$ cat src/rtl/play_input_ctrl.sv
// play_input_ctrl: turns raw per-player buttons into the single-cycle
// play_valid / play_action / turn handshake consumed by the game core while
// it is in the PLAY phase. Buttons are synchronised and debounced. Only the
// active player's rising edges are accepted. An idle active player gets an
// automatic WAIT after TIMEOUT_CYCLES cycles in ARM.
module play_input_ctrl #(
  parameter int DEBOUNCE_CYCLES = 4,
  parameter int DB_W            = 3,
  parameter int TIMEOUT_CYCLES  = 1000,
  parameter int TO_W            = 10
) (
  input  logic       clk,
  input  logic       rst,
  input  logic       phase,
  input  logic [1:0] winner,
  input  logic [4:0] p1_btn,
  input  logic [4:0] p2_btn,
  output logic       turn,
  output logic       play_valid,
  output logic [2:0] play_action,
  output logic       timeout_flag,
  output logic       err_multi_press
);

  localparam logic [DB_W-1:0] DB_LAST = DB_W'(DEBOUNCE_CYCLES - 1);
  localparam logic [TO_W-1:0] TO_LAST = TO_W'(TIMEOUT_CYCLES - 1);
  localparam logic [2:0]      ACT_WAIT = 3'd4;

  typedef enum logic [1:0] {
    IDLE  = 2'd0,
    ARM   = 2'd1,
    ISSUE = 2'd2
  } state_t;

  state_t          state, state_n;
  logic [9:0]      raw, s1, s2;
  logic [9:0]      db_level, db_level_d, press;
  logic [DB_W-1:0] db_cnt [10];
  logic [TO_W-1:0] to_cnt, to_cnt_n;
  logic [4:0]      active_ev;
  logic [2:0]      ev_count, ev_idx;
  logic            go;
  logic            turn_n, play_valid_n, timeout_flag_n, err_n;
  logic [2:0]      play_action_n;

  // P2 occupies the upper five bits so one event index maps to one action.
  assign raw = {p2_btn, p1_btn};

  // Two-flop synchroniser for every raw button bit.
  always_ff @(posedge clk or posedge rst) begin
    if (rst) begin
      s1 <= '0;
      s2 <= '0;
    end else begin
      s1 <= raw;
      s2 <= s1;
    end
  end

  // Per-bit debounce: a new level is adopted after it has been seen for
  // DEBOUNCE_CYCLES consecutive samples; db_level_d feeds edge detection.
  always_ff @(posedge clk or posedge rst) begin
    if (rst) begin
      db_level   <= '0;
      db_level_d <= '0;
      for (int i = 0; i < 10; i++) db_cnt[i] <= '0;
    end else begin
      db_level_d <= db_level;
      for (int i = 0; i < 10; i++) begin
        if (s2[i] == db_level[i]) begin
          db_cnt[i] <= '0;
        end else if (db_cnt[i] == DB_LAST) begin
          db_level[i] <= s2[i];
          db_cnt[i]   <= '0;
        end else begin
          db_cnt[i] <= db_cnt[i] + 1'b1;
        end
      end
    end
  end

  assign press     = db_level & ~db_level_d;
  assign active_ev = turn ? press[9:5] : press[4:0];
  assign go        = !phase && (winner == 2'b00);

  // Count the active player's press events and find the index of one of them.
  always_comb begin
    ev_count = '0;
    ev_idx   = '0;
    for (int i = 4; i >= 0; i--) begin
      if (active_ev[i]) begin
        ev_count = ev_count + 3'd1;
        ev_idx   = 3'(i);
      end
    end
  end

  // Next-state and next-output logic; a multi-press landing on the last idle
  // cycle holds the counter there so the auto-WAIT still fires next cycle.
  always_comb begin
    state_n        = state;
    to_cnt_n       = to_cnt;
    turn_n         = turn;
    play_valid_n   = 1'b0;
    play_action_n  = play_action;
    timeout_flag_n = 1'b0;
    err_n          = 1'b0;
    case (state)
      IDLE: begin
        to_cnt_n = '0;
        if (go) state_n = ARM;
      end
      ARM: begin
        if (!go) begin
          state_n  = IDLE;
          to_cnt_n = '0;
        end else if (ev_count == 3'd1) begin
          play_valid_n  = 1'b1;
          play_action_n = ev_idx;
          state_n       = ISSUE;
        end else if (ev_count >= 3'd2) begin
          err_n = 1'b1;
          if (to_cnt != TO_LAST) to_cnt_n = to_cnt + 1'b1;
        end else if (to_cnt == TO_LAST) begin
          play_valid_n   = 1'b1;
          play_action_n  = ACT_WAIT;
          timeout_flag_n = 1'b1;
          state_n        = ISSUE;
        end else begin
          to_cnt_n = to_cnt + 1'b1;
        end
      end
      ISSUE: begin
        turn_n   = ~turn;
        to_cnt_n = '0;
        state_n  = go ? ARM : IDLE;
      end
      default: begin
        state_n  = IDLE;
        to_cnt_n = '0;
      end
    endcase
  end

  // State, timeout counter and registered handshake outputs.
  always_ff @(posedge clk or posedge rst) begin
    if (rst) begin
      state           <= IDLE;
      to_cnt          <= '0;
      turn            <= 1'b0;
      play_valid      <= 1'b0;
      play_action     <= ACT_WAIT;
      timeout_flag    <= 1'b0;
      err_multi_press <= 1'b0;
    end else begin
      state           <= state_n;
      to_cnt          <= to_cnt_n;
      turn            <= turn_n;
      play_valid      <= play_valid_n;
      play_action     <= play_action_n;
      timeout_flag    <= timeout_flag_n;
      err_multi_press <= err_n;
    end
  end

endmodule

$ cat config.mk
export PLATFORM = ihp-sg13g2
export DESIGN_NAME = play_input_ctrl
export DESIGN_NICKNAME = d
export VERILOG_FILES = /design/src/rtl/play_input_ctrl.sv
export SDC_FILE = /design/constraint.sdc
export NUM_CORES = 1
export LEC_CHECK = 0
export ABC_AREA = 1
export BUFFER_PORTS_ARGS = -buffer_cell sg13g2_buf_2
export CAP_MARGIN = 40
export CORE_ASPECT_RATIO = 0.9
export CORE_UTILIZATION = 54
export CTS_BUF_LIST = sg13g2_buf_8
export DETAILED_ROUTE_END_ITERATION = 16
export HOLD_SLACK_MARGIN = 0.06
export PLACE_DENSITY = 0.89
export SYNTH_ARGS = -nofsm -noshare
export SYNTH_HDL_FRONTEND = slang
export SYNTH_SLANG_ARGS = --single-unit
$ cat constraint.sdc
create_clock -name clk -period 2.25 [get_ports clk]
set_clock_uncertainty 0.15 [all_clocks]
set_input_delay 0.45 -clock clk [delete_from_list [all_inputs] [get_ports clk]]
set_output_delay 0.45 -clock clk [all_outputs]
set_load 0.05 [all_outputs]
==> reports/summary.txt, run 1 <==
Setup CP Type -> reg -> reg
TAP cells -> 0
Slowest-stage cell, CP -> dfrbpq_1
max-fanout violation count -> 1
CP Cell Sequence -> buf_1 -> inv_4 -> nand3b_1 -> nand2_1 -> inv_1 -> nand3_1 -> nand2_1 -> nor2b_2 -> nand3_1 -> nand2_2 -> nand3_1 -> nand2_1 -> nand2_1
DR iter-0 viols -> 169
Yosys cell types -> 25
Pleak -> 323 nW
Layout Nets -> 423
minimum clock period -> 1820 ps
first-pass GRT wire length -> 13,900 um
diodes inserted -> 0
max frequency -> 549 MHz
post-route Metal2 wirelength -> 4660 um
top post-synthesis cells by area -> dfrbpq_1 (67%), nand2_1 (5.1%), nor2_1 (4.4%), inv_1 (4.4%), nor3_1 (2.9%)
register area share after synthesis -> 0.666
vias in the first global route -> 2,354
failing checks -> max-fanout violations
Final TNS setup -> 0 ps
Synth Flop Type -> dfrbpq_1
status -> complete, but fails checks
Pwr Density -> 621 nW/um^2
period utilisation layout -> 0.810
Worst-Margin Slew -> 221 ps
Metal3 wire len -> 3400 um
Syn. warnings -> 1
cts bufs inserted -> 17
CTS H-tree lvls -> 4
die width -> 151 um
Hold Crit Endpoint -> db_level_d[5]
Total Wirelength -> 8390 um
Hold WS -> 83.4 ps
Global Route Usage Sum -> 0.0583
Synth top cells by count -> dfrbpq_1 (89), inv_1 (53), nand2_1 (46), nor2_1 (40), nor3_1 (21)
share of cells above drive strength 1 -> 0.128
crit-path most repeated cell -> nand2_1
via count -> 2,373
Initial Util -> 0.554
syn avg cell area -> 19.2 sq um
Crit. End Element -> register
largest net degree at the start of global routing -> 17
Seq cells post-synth -> 89
IO buf count -> 21
total chip power -> 4.61 mW
crit-path max FO -> 7
initial antenna violation count -> 0
GP Congestion -> 0.471
Max Buffers Root-to-Sink -> 2
Syn Inst Count -> 340
DR top layer -> Metal4
worst-case reg-to-reg path depth -> 13
post-route setup slack -> 428 ps
Final Core Density -> 0.630
GRT overflow -> 0
clock-pin slew on the worst setup and hold paths -> 30 ps
pre-CTS setup slack -> 411 ps
Die Y -> 139 um
post-route ant nets -> 0
crit-path leading delay family -> simple AND/OR/NAND/NOR gates
Resized cells post-CTS -> 0
DR pass1 iterations -> 4
Die Area -> 21,100 sq um
Netlist Area Pre-Place -> 6540 sq um
CTS root buf -> buf_8
latest clock arrival within the worst-skew pair -> 220 ps
crit-path max cell delay -> 230 ps
Required @ worst endpoint -> 2210 ps
CTS tree -> built
Critical path buffers and inverters -> 3
Ports -> 22
core area -> 11,800 sq um
leading area contributor after synthesis -> dfrbpq_1
Yosys top cell area share -> 0.666
RSZ-0062 raised after global routing -> no
DRC -> 0
dominant cell by count in the synthesized netlist -> dfrbpq_1
layout overhead on the synthesized area -> 13.6%
Via density -> 5.75
fill count -> 560
Hold Vio Cnt, Final -> 0
Worst EP arrival -> 1780 ps
R2R Setup Slk -> 430 ps
Worst R2R End -> play_action[2]
wire per inst -> 20.3 um
max_slew headroom -> 0.912
Hold Path Depth -> 0
Synthesized Nets -> 355
Metal4 WL -> 332 um
Setup Viol. Count Final -> 0
num rows -> 27
Slew Viols, Final -> 0
Max Cap Viol -> 0
peak supply drop -> 4930 uV
Final HPWL DP -> 6280 um
Hold Startpoint -> db_level[5]
reg2reg start -> turn
crit path launch type -> register
# clock sinks -> 89
Hold Crit Class -> reg -> reg
[worst reg2reg max path, stage delays in order (launching register included)]
cell,delay (ps)
dfrbpq_1,230
buf_1,190
inv_4,70
nand3b_1,50
nand2_1,100
inv_1,70
nand3_1,110
nand2_1,50
nor2b_2,110
nand3_1,160
nand2_2,90
nand3_1,200
nand2_1,80
nand2_1,50
[cells by family (layout without fill, tap and decap cells)]
| kind of cell | Yosys count | after routing | synth area share |
|---|---|---|---|
| DFF | 89 | 89 | 0.666 |
| buffers and inverters | 56 | 129 | 0.0538 |
| muxes | 6 | 6 | 0.0166 |
| and+or+nand+nor | 152 | 152 | 0.199 |
| AOI/OAI and AO/OA | 22 | 22 | 0.0313 |
| xor gates and xnor gates | 15 | 15 | 0.0333 |
[how the worst max path moves through the flow]
stage | startpoint | endpoint | slack (ps) | depth (start not counted)
final | turn | play_action[2] | 430 | 13
after global routing | turn | play_action[2] | 220 | 13
after CTS | turn | play_action[2] | 390 | 13
after detailed placement | turn | play_action[2] | 410 | 13
after global placement | turn | play_action[2] | 520 | 13
after floorplan | turn | play_action[0] | 540 | 13
[layout make-up]
cell class              count  area [sq um]  area share
clock inverters             7          38.1     0.00512
multi-input cells         195          1830       0.246
inverters                  54           301      0.0405
flip-flops and latches     89          4360       0.586
repair buffers             51           503      0.0676
clock buffers              17           401      0.0539
[timing repair]
action	CTS	global route
setup buffers	0	0
hold buffers	10	0
hold endpoints to repair	10	0
[metal layers]
layer | vias up | track usage
Metal4 | 0 | 0.00128
Metal1 | 1298 | -
Metal2 | 1016 | 0.149
Metal3 | 59 | 0.0887
Metal5 | - | 0
[flip-flops by register name, indices dropped and copies added (netlist names), 2 cells and up]
| register | count |
|---|---|
| db_level_d | 10 |
| play_action | 3 |
| db_level | 10 |
| s1 | 10 |
| state | 2 |
| to_cnt | 10 |
| db_cnt | 30 |
| s2 | 10 |
[power breakdown]
group          switching, mW  total [mW]  internal (mW)
sequential             0.164        2.82           2.66
combinational          0.535       0.867          0.332
clock                  0.369       0.928          0.558
[per-stage QoR]
step / instances / cell area, sq um
final: 413 / 7440
after CTS: 413 / 7440
after global routing: 413 / 7440
after global placement: 379 / 6830
after floorplan: 340 / 6550
after detailed placement: 379 / 6830
[cell usage in the layout, fill, tap and decap left out, types with 8 or more instances in the layout]
cell / synthesis / routed
dfrbpq_1: 89 / 89
nand3_1: 17 / 17
nand2_1: 46 / 46
inv_1: 53 / 59
nor3_1: 21 / 21
and3_1: 8 / 8
buf_8: 0 / 17
nor2_1: 40 / 40
a21oi_1: 11 / 11
buf_1: 1 / 18
buf_2: 0 / 23
dlygate4sd3_1: 0 / 10
o21ai_1: 10 / 10
xor2_1: 9 / 9
Power figures use the tool's default switching activity.
==> run 2: changes to the inputs <==
--- a/config.mk
+++ b/config.mk
@@ -5,15 +5,15 @@
 export SDC_FILE = /design/constraint.sdc
 export NUM_CORES = 1
 export LEC_CHECK = 0
-export ABC_AREA = 1
+export ABC_AREA = 0
 export BUFFER_PORTS_ARGS = -buffer_cell sg13g2_buf_2
 export CAP_MARGIN = 40
 export CORE_ASPECT_RATIO = 0.9
-export CORE_UTILIZATION = 54
+export CORE_UTILIZATION = 59
 export CTS_BUF_LIST = sg13g2_buf_8
 export DETAILED_ROUTE_END_ITERATION = 16
 export HOLD_SLACK_MARGIN = 0.06
-export PLACE_DENSITY = 0.89
+export PLACE_DENSITY = 0.92
 export SYNTH_ARGS = -nofsm -noshare
 export SYNTH_HDL_FRONTEND = slang
 export SYNTH_SLANG_ARGS = --single-unit
==> constraint.sdc (replaced) <==
create_clock -name clk -period 1.7 [get_ports clk]
set_clock_uncertainty 0.15 [all_clocks]
set_input_delay 0.34 -clock clk [delete_from_list [all_inputs] [get_ports clk]]
set_output_delay 0.34 -clock clk [all_outputs]
set_load 0.05 [all_outputs]
==> reports/summary.txt, run 2 <==
register area share after synthesis -> 0.679 (+0.0126)
max reg flops -> 30 (unchanged)
Yosys top cell area share -> 0.679 (+0.0126)
reg2reg start -> turn
initial antenna violation count -> 0 (unchanged)
Final TNS setup -> 0 ps (unchanged)
Ports -> 22 (unchanged)
Pwr Density -> 821 nW/um^2 (+32%)
GP Congestion -> 0.480 (+2.0%)
Setup Viol. Count Final -> 0 (unchanged)
layout overhead on the synthesized area -> 19.0%
peak supply drop -> 6250 uV (+27%)
Die Area -> 19,400 sq um (-7.8%)
period utilisation layout -> 0.930 (+0.120)
Slew Viols, Final -> 0 (unchanged)
max frequency -> 633 MHz (+15%)
Final Core Density -> 0.739 (+0.109)
crit path launch type -> register
minimum clock period -> 1580 ps (-241 ps)
CTS H-tree lvls -> 4 (unchanged)
status -> complete, but fails checks
dominant cell by count in the synthesized netlist -> dfrbpq_1
total chip power -> 6.27 mW (+36%)
first-pass GRT wire length -> 14,200 um (+2.6%)
leading area contributor after synthesis -> dfrbpq_1
TAP cells -> 0 (unchanged)
Hold Vio Cnt, Final -> 0 (unchanged)
Hold Crit Class -> reg -> reg
failing checks -> max-fanout violations
latest clock arrival within the worst-skew pair -> 230 ps (about the same)
Syn. warnings -> 1 (unchanged)
Layout Nets -> 398 (-5.9%)
clock-pin slew on the worst setup and hold paths -> 30 ps (about the same)
Hold Startpoint -> db_level[9]
Metal4 WL -> 344 um (+3.6%)
RSZ-0062 raised after global routing -> no
Yosys cell types -> 30 (+20%)
Die Y -> 134 um (-3.9%)
Required @ worst endpoint -> 1660 ps (-550 ps)
share of cells above drive strength 1 -> 0.134 (+0.00551)
Worst-Margin Slew -> 261 ps (+39.9 ps)
Synth Flop Type -> dfrbpq_1
Worst EP arrival -> 1540 ps (-240 ps)
placed cell area -> 6740 sq um (-1.4%)
post-route ant nets -> 0 (unchanged)
Seq cells post-synth -> 89 (unchanged)
Finished Cell Area -> 7640 sq um (+2.8%)
GRT overflow -> 0 (unchanged)
Metal3 wire len -> 3410 um (+0.24%)
core area -> 10,300 sq um (-12%)
most frequent cells in the layout -> dfrbpq_1 (87), nor2_1 (52), buf_1 (32)
crit-path max FO -> 8 (+1)
diodes inserted -> 0 (unchanged)
top post-synthesis cells by area -> dfrbpq_1 (68%), nor2_1 (6.0%), xnor2_1 (5.9%), nand2_1 (3.1%), mux2_1 (2.8%)
Final HPWL DP -> 5820 um (-7.3%)
Crit. Startpoint -> turn
IO buf count -> 21 (unchanged)
Max Buffers Root-to-Sink -> 2 (unchanged)
Max Cap Viol -> 0 (unchanged)
num rows -> 25 (-7.4%)
Global Route Usage Sum -> 0.0653 (+0.00698)
# clock sinks -> 89 (unchanged)
Total Wirelength -> 8730 um (+4.0%)
Syn Inst Count -> 292 (-14%)
most flop-heavy register -> db_cnt
Synth top cells by count -> dfrbpq_1 (89), nor2_1 (53), nand2_1 (27), xnor2_1 (26), o21ai_1 (11)
Pleak -> 231 nW (-28%)
Setup CP Type -> reg -> reg
Crit. End Element -> register
die width -> 145 um (-4.0%)
via count -> 2,331 (-1.8%)
DR iter-0 viols -> 196 (+16%)
CTS tree -> built
DRC -> 0 (unchanged)
Netlist Area Pre-Place -> 6420 sq um (-1.9%)
max-fanout violation count -> 1 (unchanged)
max_slew headroom -> 0.896 (-0.0159)
fill count -> 398 (-29%)
most common cell after layout, fill and taps aside -> dfrbpq_1
Initial Util -> 0.621 (+0.0667)
Via density -> 5.89 (+2.4%)
syn avg cell area -> 22.0 sq um (+14%)
vias in the first global route -> 2,358 (+0.17%)
post-route Metal2 wirelength -> 4980 um (+6.8%)
DR pass1 iterations -> 4 (unchanged)
cts bufs inserted -> 17 (unchanged)
CTS root buf -> buf_8
largest net degree at the start of global routing -> 17 (unchanged)
Synthesized Nets -> 307 (-14%)
wire per inst -> 22.0 um (+8.5%)
[run 2: cell types whose count changed after synthesis, sizes merged, moves of 5 or more]
cell,previous run,this run
xor2,9,4
nor3,23,5
or3,0,6
inv,54,6
and3,8,2
nand3,17,6
nor2,41,53
a21oi,12,7
xnor2,6,26
nand2,52,28
[run 2: repair_timing]
item	in CTS	in global routing
resized for setup	0	7
hold buffers	20	0
setup buffers	1	7
setup endpoints to repair	4	16
pin swaps	1	6
endpoints found under the hold margin	20	0
[run 2: report_power, final]
part | switching (mW) | internal [mW]
Sequential | 0.238 | 3.49
Combinational | 0.662 | 0.593
Clock | 0.534 | 0.754
[run 2: logic make-up (layout without fill, tap and decap cells)]
| group | count (synthesis) | count (layout) | synth area share |
|---|---|---|---|
| AND/OR/NAND/NOR | 127 | 127 | 0.169 |
| flip-flops | 89 | 89 | 0.679 |
| XOR/XNOR | 30 | 30 | 0.0678 |
| AO/OA/AOI/OAI | 25 | 25 | 0.0384 |
| buffers and inverters | 11 | 115 | 0.0181 |
| multiplexers | 10 | 10 | 0.0282 |
[run 2: cell type report]
class	count	area, sq um	share of cell area
Clock inverter	15	81.6	0.0107
Clock buffer	17	401	0.0525
Sequential cell	89	4360	0.571
Timing Repair Buffer	77	800	0.105
Inverter	6	34.5	0.00451
Multi-Input combinational cell	192	1960	0.257
[run 2: metal layers]
metal	up-vias	share of wire	GRT usage
Metal4	0	0.039	0
Metal2	1029	0.57	0.181
Metal3	66	0.39	0.0926
Metal5	-	0	0
Metal1	1236	-	-
[run 2: critical path, cell delays in order (launching register included)]
cell and delay, ps:
dfrbpq_2 220, buf_8 100, nor2b_1 70, a22oi_1 200, xnor2_1 150, nand2_2 120, nand3_1 110, nand3_1 190
a21o_1 160
[run 2: worst paths after layout]
| check | end | slack (ps) | cells past startpoint |
|---|---|---|---|
| hold / removal | db_level_d[9] | 100 | 0 |
| setup reg to reg | play_action[2] | 120 | 8 |
| hold reg to reg | db_level_d[9] | 100 | 0 |
| min in group asynchronous | s1[4] | 190 | 2 |
| max in group asynchronous | db_level[8] | 710 | 4 |
| setup / recovery | play_action[2] | 120 | 8 |
[run 2: metrics by stage]
step                      cells  hold slack, ps  worst slack, ps
after floorplan             292            33.6             25.9
after global placement      336            33.8              110
after detailed placement    336            34.5             3.64
after CTS                   389            94.1             8.06
after global routing        396            93.5             3.10
final                       396            97.5              119
==> run 3: changes to the inputs <==
--- a/config.mk
+++ b/config.mk
@@ -12,6 +12,7 @@
 export CORE_UTILIZATION = 59
 export CTS_BUF_LIST = sg13g2_buf_8
 export DETAILED_ROUTE_END_ITERATION = 16
+export GPL_TIMING_DRIVEN = 0
 export HOLD_SLACK_MARGIN = 0.06
 export PLACE_DENSITY = 0.92
 export SYNTH_ARGS = -nofsm -noshare
==> reports/summary.txt, run 3 (same netlist as run 2, synthesis figures left out) <==
fill count -> 398 (unchanged)
first-pass GRT wire length -> 14,500 um (+1.6%)
crit-path leading delay family -> compound AO/OA/AOI/OAI gates
failing checks -> max-fanout violations
R2R Setup Slk -> 3 ps (-120 ps)
max_slew headroom -> 0.906 (+0.0105)
max-fanout violation count -> 1 (unchanged)
CP Depth -> 10 (+2)
Hold Vio Cnt, Final -> 0 (unchanged)
Worst R2R End -> to_cnt[6]
Worst EP arrival -> 1660 ps (+120 ps)
Hold Crit Class -> reg -> reg
Die Area -> 19,400 sq um (unchanged)
Hold Crit Endpoint -> db_level_d[7]
Slowest-stage cell, CP -> dfrbpq_2
crit-path max cell delay -> 200 ps (-20 ps)
diodes inserted -> 0 (unchanged)
CTS root buf -> buf_8
layout overhead on the synthesized area -> 21.2%
DRC -> 0 (unchanged)
Global Route Usage Sum -> 0.0656 (+0.000310)
Max Cap Viol -> 0 (unchanged)
share of cells above drive strength 1 -> 0.148 (+0.0139)
# clock sinks -> 89 (unchanged)
Metal4 WL -> 160 um (-53%)
DR pass1 iterations -> 4 (unchanged)
Total Wirelength -> 8730 um (about the same)
Final HPWL DP -> 5820 um (about the same)
crit path launch type -> register
fin cells -> 406 (+2.5%)
initial antenna violation count -> 0 (unchanged)
CP Cell Sequence -> buf_2 -> buf_1 -> nand2b_1 -> o21ai_1 -> xnor2_1 -> a22oi_1 -> buf_2 -> nand4_1 -> xnor2_1 -> and2_1
GP Congestion -> 0.478 (-0.50%)
die width -> 145 um (unchanged)
Hold Path Depth -> 0 (unchanged)
DR iter-0 viols -> 138 (-30%)
worst-case reg-to-reg path depth -> 10 (+2)
most frequent cells in the layout -> dfrbpq_1 (88), nor2_1 (52), buf_1 (36)
Slew Viols, Final -> 0 (unchanged)
Crit. End Element -> register
Worst-Margin Slew -> 235 ps (-26.3 ps)
Required @ worst endpoint -> 1660 ps (about the same)
Pwr Density -> 816 nW/um^2 (-0.50%)
Critical path buffers and inverters -> 3 (+2)
Ports -> 22 (unchanged)
vias in the first global route -> 2,415 (+2.4%)
Hold WS -> 93.0 ps (-4.57 ps)
Setup Viol. Count Final -> 0 (unchanged)
latest clock arrival within the worst-skew pair -> 230 ps (about the same)
GRT overflow -> 0 (unchanged)
TAP cells -> 0 (unchanged)
clock-pin slew on the worst setup and hold paths -> 30 ps (about the same)
period utilisation layout -> 0.998 (+0.0684)
total chip power -> 6.36 mW (+1.4%)
placed insts -> 332 (-1.2%)
post-route Metal2 wirelength -> 5160 um (+3.7%)
reg2reg start -> turn
minimum clock period -> 1700 ps (+116 ps)
most flop-heavy register -> db_cnt
wire per inst -> 21.5 um (-2.4%)
Setup CP Type -> reg -> reg
CTS tree -> built
Hold Startpoint -> db_level[7]
Max Buffers Root-to-Sink -> 2 (unchanged)
max frequency -> 589 MHz (-6.8%)
core area -> 10,300 sq um (unchanged)
RSZ-0062 raised after global routing -> yes
Metal3 wire len -> 3410 um (+0.15%)
Via density -> 5.74 (-2.5%)
IO buf count -> 21 (unchanged)
post-route ant nets -> 0 (unchanged)
Crit. Startpoint -> turn
status -> complete, but fails checks
most common cell after layout, fill and taps aside -> dfrbpq_1
num rows -> 25 (unchanged)
Pleak -> 219 nW (-5.1%)
CTS H-tree lvls -> 4 (unchanged)
crit-path max FO -> 4 (-4)
Initial Util -> 0.621 (unchanged)
cts bufs inserted -> 17 (unchanged)
max reg flops -> 30 (unchanged)
peak supply drop -> 6270 uV (+0.36%)
Layout Nets -> 408 (+2.5%)
largest net degree at the start of global routing -> 17 (unchanged)
via count -> 2,329 (-0.086%)
Die Y -> 134 um (unchanged)
==> run 3: cell types whose count changed in the layout (fill, tap and decap cells not counted), sizes merged <==
| cell | delta |
|---|---|
| buf | +9 |
| dlygate4sd2 | +1 |
==> run 3: worst max-delay path by stage <==
stage	to	slack, ps
floorplan	to_cnt[2]	30
global placement	db_cnt[10]	-90
detailed placement	play_action[1]	-330
CTS	to_cnt[6]	20
global route	to_cnt[6]	-100
finish	to_cnt[6]	3
==> run 3: per-layer routing <==
metal   GRT usage  up-vias  share of wire
Metal1          -     1264              -
Metal2      0.175     1030           0.59
Metal3     0.0973       35           0.39
Metal4    0.00171        0          0.018
Metal5          0        -              0
==> run 3: area by class of cell <==
type,count,area [sq um],share of cell area
clock buffer,17,401,0.0515
buffer,5,85.3,0.0110
clock inverter,15,81.6,0.0105
inverter,6,34.5,0.00443
multi-input combinational,192,1980,0.254
sequential,89,4360,0.560
timing repair buffer,82,844,0.108
==> run 3: where the power goes <==
part	switching [mW]	internal (mW)
Clock	0.521	0.754
Combinational	0.692	0.677
Sequential	0.226	3.49
==> run 3: worst register-to-register path: stages, from the launching register on <==
cell	delay [ps]
dfrbpq_2	200
buf_2	90
buf_1	70
nand2b_1	100
o21ai_1	200
xnor2_1	100
a22oi_1	170
buf_2	140
nand4_1	160
xnor2_1	130
and2_1	80
==> run 3: stage by stage <==
stage / utilization / area [sq um] / setup slack [ps] / TNS (ps)
after floorplan: - / 6430 / 25.9 / 0
after global placement: 0.640 / 6620 / -92.2 / -6650
after detailed placement: 0.653 / 6760 / -331 / -3760
after CTS: 0.738 / 7640 / 22.1 / 0
after global routing: 0.753 / 7790 / -98.2 / -936
final: 0.753 / 7790 / 2.79 / 0
==> run 3: what timing repair did <==
action,in CTS,in global routing
setup buffers,7,15
resized for setup,4,8
hold buffers,20,0
endpoints found under the setup margin,16,16
endpoints found under the hold margin,20,0
pin swaps,4,8
